<file path="src/rtl/implication_queue.sv">
// Implication queue: buffers BCP implications, filters duplicates and redundant
// assignments against the trail, detects conflicts, and forwards pushes to the trail.
module implication_queue #(
  parameter int MAX_VARS = 256,
  parameter int DEPTH    = 16
) (
  input  logic                         clk,
  input  logic                         reset,
  input  int                           DEBUG,
  input  logic                         in_valid,
  output logic                         in_ready,
  input  logic [31:0]                  in_var,
  input  logic                         in_value,
  input  logic [15:0]                  in_level,
  input  logic [15:0]                  in_reason,
  input  logic                         dec_valid,
  output logic                         dec_ready,
  input  logic [31:0]                  dec_var,
  input  logic                         dec_value,
  input  logic [15:0]                  dec_level,
  input  logic                         trail_busy,
  output logic [31:0]                  q_var,
  input  logic                         q_valid,
  input  logic                         q_value,
  input  logic [15:0]                  q_reason,
  output logic                         push,
  output logic [31:0]                  push_var,
  output logic                         push_value,
  output logic [15:0]                  push_level,
  output logic                         push_is_decision,
  output logic [15:0]                  push_reason,
  output logic                         conflict_valid,
  output logic [31:0]                  conflict_var,
  output logic [15:0]                  conflict_reason,
  output logic [15:0]                  conflict_other_reason,
  input  logic                         flush,
  output logic [$clog2(DEPTH+1)-1:0]   count,
  output logic [15:0]                  dup_count
);

  localparam int IW = $clog2(MAX_VARS);
  localparam int PW = $clog2(DEPTH);
  localparam int CW = $clog2(DEPTH+1);
  localparam logic [CW-1:0] FULL = CW'(DEPTH);

  logic [31:0]         varMem_q [DEPTH];
  logic                valMem_q [DEPTH];
  logic [15:0]         lvlMem_q [DEPTH];
  logic [15:0]         rsnMem_q [DEPTH];

  logic [PW-1:0]       rdPtr_q, wrPtr_q;
  logic [CW-1:0]       count_q, count_d;
  logic [MAX_VARS-1:0] pending_q, pval_q;
  logic                conflict_q;
  logic [31:0]         confVar_q;
  logic [15:0]         confRsn_q, confOther_q;
  logic [15:0]         dup_q, dup_d;
  logic [16:0]         dupSum;

  logic [31:0] headVar;
  logic        headVal;
  logic [15:0] headLvl, headRsn;
  logic [IW-1:0] inIdx, headIdx;
  logic inPending, inPval;
  logic enqFire, enqWrite, enqDup, enqConf;
  logic service, headPush, headRedund, headConf, pop, decFire;
  logic unusedBits;

  assign headVar = varMem_q[rdPtr_q];
  assign headVal = valMem_q[rdPtr_q];
  assign headLvl = lvlMem_q[rdPtr_q];
  assign headRsn = rsnMem_q[rdPtr_q];
  assign inIdx   = in_var[IW-1:0];
  assign headIdx = headVar[IW-1:0];

  assign q_var     = headVar;
  assign in_ready  = (count_q < FULL) && !conflict_q && !flush;
  assign dec_ready = (count_q == '0) && !in_valid && !trail_busy && !conflict_q && !flush;

  // Pending state is looked up before any same-cycle pop clears it
  assign inPending = pending_q[inIdx];
  assign inPval    = pval_q[inIdx];
  assign enqFire   = in_valid && in_ready;
  assign enqWrite  = enqFire && !inPending;
  assign enqDup    = enqFire && inPending && (inPval == in_value);
  assign enqConf   = enqFire && inPending && (inPval != in_value);

  assign service    = (count_q != '0) && !trail_busy && !conflict_q && !flush;
  assign headPush   = service && !q_valid;
  assign headRedund = service && q_valid && (q_value == headVal);
  assign headConf   = service && q_valid && (q_value != headVal);
  assign pop        = headPush || headRedund;
  assign decFire    = dec_valid && dec_ready;

  assign count_d = count_q + CW'(enqWrite) - CW'(pop);
  assign dupSum  = {1'b0, dup_q} + 17'(enqDup) + 17'(headRedund);
  assign dup_d   = dupSum[16] ? 16'hFFFF : dupSum[15:0];

  assign unusedBits = ^{DEBUG, in_var[31:IW]};

  always_comb begin
    push             = 1'b0;
    push_var         = '0;
    push_value       = 1'b0;
    push_level       = '0;
    push_is_decision = 1'b0;
    push_reason      = '0;
    if (headPush) begin
      push        = 1'b1;
      push_var    = headVar;
      push_value  = headVal;
      push_level  = headLvl;
      push_reason = headRsn;
    end else if (decFire) begin
      push             = 1'b1;
      push_var         = dec_var;
      push_value       = dec_value;
      push_level       = dec_level;
      push_is_decision = 1'b1;
      push_reason      = 16'hFFFF;
    end
  end

  always_ff @(posedge clk) begin
    if (enqWrite) begin
      varMem_q[wrPtr_q] <= in_var;
      valMem_q[wrPtr_q] <= in_value;
      lvlMem_q[wrPtr_q] <= in_level;
      rsnMem_q[wrPtr_q] <= in_reason;
    end
  end

  always_ff @(posedge clk or posedge reset) begin
    if (reset) begin
      rdPtr_q     <= '0;
      wrPtr_q     <= '0;
      count_q     <= '0;
      pending_q   <= '0;
      pval_q      <= '0;
      conflict_q  <= 1'b0;
      confVar_q   <= '0;
      confRsn_q   <= '0;
      confOther_q <= '0;
      dup_q       <= '0;
    end else begin
      dup_q <= dup_d;
      if (flush) begin
        rdPtr_q     <= '0;
        wrPtr_q     <= '0;
        count_q     <= '0;
        pending_q   <= '0;
        pval_q      <= '0;
        conflict_q  <= 1'b0;
        confVar_q   <= '0;
        confRsn_q   <= '0;
        confOther_q <= '0;
      end else begin
        count_q <= count_d;
        if (pop) begin
          rdPtr_q            <= rdPtr_q + 1'b1;
          pending_q[headIdx] <= 1'b0;
        end
        if (enqWrite) begin
          wrPtr_q          <= wrPtr_q + 1'b1;
          pending_q[inIdx] <= 1'b1;
          pval_q[inIdx]    <= in_value;
        end
        // Enqueue-side conflict takes the capture when both fire together
        if (enqConf) begin
          conflict_q  <= 1'b1;
          confVar_q   <= in_var;
          confRsn_q   <= in_reason;
          confOther_q <= 16'hFFFF;
        end else if (headConf) begin
          conflict_q  <= 1'b1;
          confVar_q   <= headVar;
          confRsn_q   <= headRsn;
          confOther_q <= q_reason;
        end
      end
    end
  end

  assign conflict_valid        = conflict_q;
  assign conflict_var          = confVar_q;
  assign conflict_reason       = confRsn_q;
  assign conflict_other_reason = confOther_q;
  assign count                 = count_q;
  assign dup_count             = dup_q;

  always @(posedge clk) begin
    if (!reset && enqFire) assert (in_var < 32'(MAX_VARS));
    if (!reset && decFire) assert (dec_var < 32'(MAX_VARS));
  end

endmodule
</file>
<file path="config.mk">
export PLATFORM = ihp-sg13g2
export DESIGN_NAME = implication_queue
export DESIGN_NICKNAME = d
export VERILOG_FILES = /design/src/rtl/implication_queue.sv
export SDC_FILE = /design/constraint.sdc
export NUM_CORES = 2
export LEC_CHECK = 0
export BUFFER_PORTS_ARGS = -buffer_cell sg13g2_buf_2
export CORE_MARGIN = 17
export CORE_UTILIZATION = 40
export DETAILED_ROUTE_END_ITERATION = 16
export GPL_ROUTABILITY_DRIVEN = 0
export PLACE_DENSITY_LB_ADDON = 0.2
export SLEW_MARGIN = 20
export SYNTH_ARGS = -nofsm -noshare
export SYNTH_HDL_FRONTEND = slang
export SYNTH_SLANG_ARGS = --single-unit
</file>
<file path="constraint.sdc">
create_clock -name clk -period 24.5 [get_ports clk]
set_clock_uncertainty 0.1 [all_clocks]
set_input_delay 2.45 -clock clk [delete_from_list [all_inputs] [get_ports clk]]
set_output_delay 2.45 -clock clk [all_outputs]
set_load 0.02 [all_outputs]
</file>
==> qor.csv <==
stage,metric,value,unit
clock_network,cts_hold_buf,0,
yosys,synth-seq-cells,1646,
sta,slew-limit-headroom,63.8,%
critical_path,cpPeakStageDelay,0.56,ns
clock_network,clock-sinks,1646,
routing,post_drt_via_cell_ratio,6.54,
final_layout,nFillCells,20162,
critical_path,cp-start-kind,primary input,
yosys,yosys-top-cells-area,"dfrbpq_1 55%, mux2_1 14%, mux4_1 11%, a21oi_1 3.2%, nand2_1 3.1%",
die,ios,357,
critical_path,endpoint_kind,flip-flop,
clock_network,cts_inserted_buffers,255,
final_layout,fin_nets,8367,
die,start_util,40.3,%
routing,dr.pass1.iters,5,
placed_design,pre_cts_ws,16.06,ns
sta,hold_viol,0,
die,chipHeight,638,um
clock_network,postCtsSetupRepairBufs,0,
final_layout,layout.cells.most_common_list,"1,646 x dfrbpq_1, 1,118 x mux2_1, 1,040 x tiehi, 942 x buf_1, 619 x nand2_1",
routing,ant_nets,0,
routing,drt_iter0_drc,2450,
job,cap_viol_max_count,0,
routing,wl_per_cell,39.2,um
final_layout,register_area,80600,sq um
sta,setup_ws,16.52,ns
critical_path,slowest_stage,nor2b_1,
status,outcome,"finished, violations left",
critical_path,cp_max_fo,8,
yosys,avgSynthCellArea,22.8,sq um
sta,setup_viol,0,
global_routing,grt_pass1_vias,57020,
routing,route.detailed.drc,0,
sta,timing.final.crit_period,7.98,ns
clock_network,clkSlewWorstSetupHoldPaths,0.02,ns
yosys,syn-cell-area,146000,sq um
yosys,yosys.area.top_type,dfrbpq_1,
critical_path,worstPathRequired,24.72,ns
critical_path,cp_common_cell,buf_1,
yosys,ys_warn_count,1,
yosys,yosysUniqueCellTypes,38,
hold_path,min_path_type,reg -> reg,
placed_design,portBuffers,324,
final_layout,layout-drive-gt1-share,7.39,%
clock_network,cts_root_buf,buf_16,
power_and_ir_drop,p_leak,13200,nW
yosys,seq_area_frac_synth,55.2,%
clock_network,cts_tree,done,
critical_path,crit_chain,"buf_2, buf_1, buf_1, buf_1, buf_1, mux4_1, mux2_1, o21ai_1, nor4_1, nor4_1, or3_1, and4_1, buf_1, nand3_1, nor2b_1, buf_1, buf_1, buf_1, buf_1, mux2_1",
final_layout,multi_input_area,57000,sq um
clock_network,clock_path_buffers,4,
routing,vias,53721,
yosys,synth_top_area_share,55.2,%
sta,drv_fanout,1,
power_and_ir_drop,ir_drop,864,uV
power_and_ir_drop,power_density,40.2,nW/um^2
placed_design,place_hpwl,241,mm
die,rows,159,
critical_path,crit_family,buffers and inverters,
routing,wirelength,322,mm
sta,setup_tns,0,ns
sta,whs,0.179,ns
yosys,yosys_most_used_dff,dfrbpq_1,
global_routing,grt_max_degree,17,
global_routing,grt_overflow,0,
die,fp.dieW,638,um
critical_path,crit_arrival,8.20,ns
status,violations,fanout limit,
clock_network,cts.htree.levels,5,
yosys,synthCells,6389,
sta,worstMarginPinSlew,0.907,ns
sta,max_freq,125,MHz
clock_network,clock_latency,0.46,ns
sta,rsz0062_at_grt,false,
final_layout,antennaDiodeCount,0,
global_routing,grt_usage,9.90,%
clock_network,ctsResizeCount,0,
die,tapCellCount,0,
critical_path,critPathKind,in -> reg,
critical_path,crit_buf_inv,10,
global_routing,grt_pass1_wl,468,mm
die,core,363000,sq um
sta,period_share,32.6,%
sta,slew_violations,0,
global_routing,antenna_found_initial,2,
final_layout,layout_commonest_cell,dfrbpq_1,
final_layout,area_growth,15.0,%
die,die-area,407000,sq um
## flip-flops by register name, indices dropped and copies added, names as in the netlist, 16 cells and up
name                   flops
varMem_q                 512
lvlMem_q                 256
pending_q                256
pval_q                   256
rsnMem_q                 256
conflict_var              32
conflict_other_reason     16
conflict_reason           16
dup_count                 16
valMem_q                  16
## power by group
part / total [W] / switching [W] / internal (W)
clock network: 0.00245 / 0.000839 / 0.00160
registers: 0.00381 / 0.0000341 / 0.00377
logic: 0.000497 / 0.000280 / 0.000216
total: 0.00675 / 0.00115 / 0.00558
## stage by stage
| step | util, % | cell area (sq um) | instances | power, W |
|---|---|---|---|---|
| floorplan | - | 154000 | 7428 | 0.00420 |
| global placement | 42.9 | 156000 | 7940 | 0.00433 |
| detailed placement | 42.9 | 156000 | 7940 | 0.00433 |
| CTS | 46.3 | 168000 | 8210 | 0.00676 |
| global route | 46.3 | 168000 | 8210 | 0.00690 |
| finish | 46.3 | 168000 | 8210 | 0.00675 |
## cell usage after synthesis (2+ instances only)
library cell / number
a221oi_1: 13
nor2_2: 2
nor3_1: 16
or3_1: 8
nand2_1: 619
buf_16: 7
nor3_2: 2
or4_1: 6
buf_1: 424
nor4_1: 11
a21o_1: 22
a21oi_1: 516
xnor2_1: 10
xor2_1: 3
a22oi_1: 63
nand2b_1: 46
buf_4: 80
inv_1: 133
and4_1: 7
and3_1: 7
buf_8: 60
nand3b_1: 2
nor2_1: 74
mux2_1: 1118
nor4_2: 6
nor2b_1: 56
o21ai_1: 425
dfrbpq_1: 1646
buf_2: 183
and2_1: 41
nand4_1: 17
mux4_1: 430
or2_1: 46
nand3_1: 286
## per-layer routing
metal | GRT usage, % | up-vias | wire length, um
Metal3 | 17.2 | 846 | 153000
Metal1 | - | 27205 | -
Metal4 | 0.0671 | 20 | 5610
Metal5 | 0.0223 | - | 269
Metal2 | 22.8 | 25650 | 163000
## logic make-up after synthesis
kind of cell	Yosys count	synth area share, %
AOI/OAI and AO/OA	1040	6.65
muxes	1548	25.1
buffers and inverters	887	5.72
and+or+nand+nor	1254	7.13
other	1	0.00497
xor gates and xnor gates	13	0.129
DFF	1646	55.2
## worst reg2reg max path: stages, from the launching register on
cell and delay (ns):
dfrbpq_1 0.28, buf_1 0.22, buf_1 0.26, buf_1 0.30, buf_1 0.30, buf_1 0.36, mux4_1 0.32, mux4_1 0.45
xnor2_1 0.17, nor2b_1 0.61, nor2_1 0.55, nor3_1 0.51, nand2_1 0.25, buf_1 0.23, o21ai_1 0.16, a21oi_1 0.08
## area by class of cell
class / count / share of cell area [%]
clock inverter: 1 / 0.00432
inverter: 133 / 0.431
tie: 1040 / 4.50
sequential: 1646 / 48.0
multi-input combinational: 3855 / 33.9
clock buffer: 269 / 7.27
timing repair buffer: 1266 / 5.82
## worst paths after layout
kind                                startpoint                to  slack (ns)  cells past startpoint
worst max-delay path                 in_var[0]   lvlMem_q[11][7]       16.52                     20
worst min-delay path            varMem_q[0][3]    varMem_q[0][3]        0.18                      2
worst max register to register      rdPtr_q[0]    pending_q[155]       19.24                     15
worst min register to register  varMem_q[0][3]    varMem_q[0][3]        0.18                      2
max in group asynchronous                reset  conflict_var[29]       19.59                     11
min in group asynchronous                reset       pval_q[234]        2.50                      2
(Power assumes the default switching activity.)
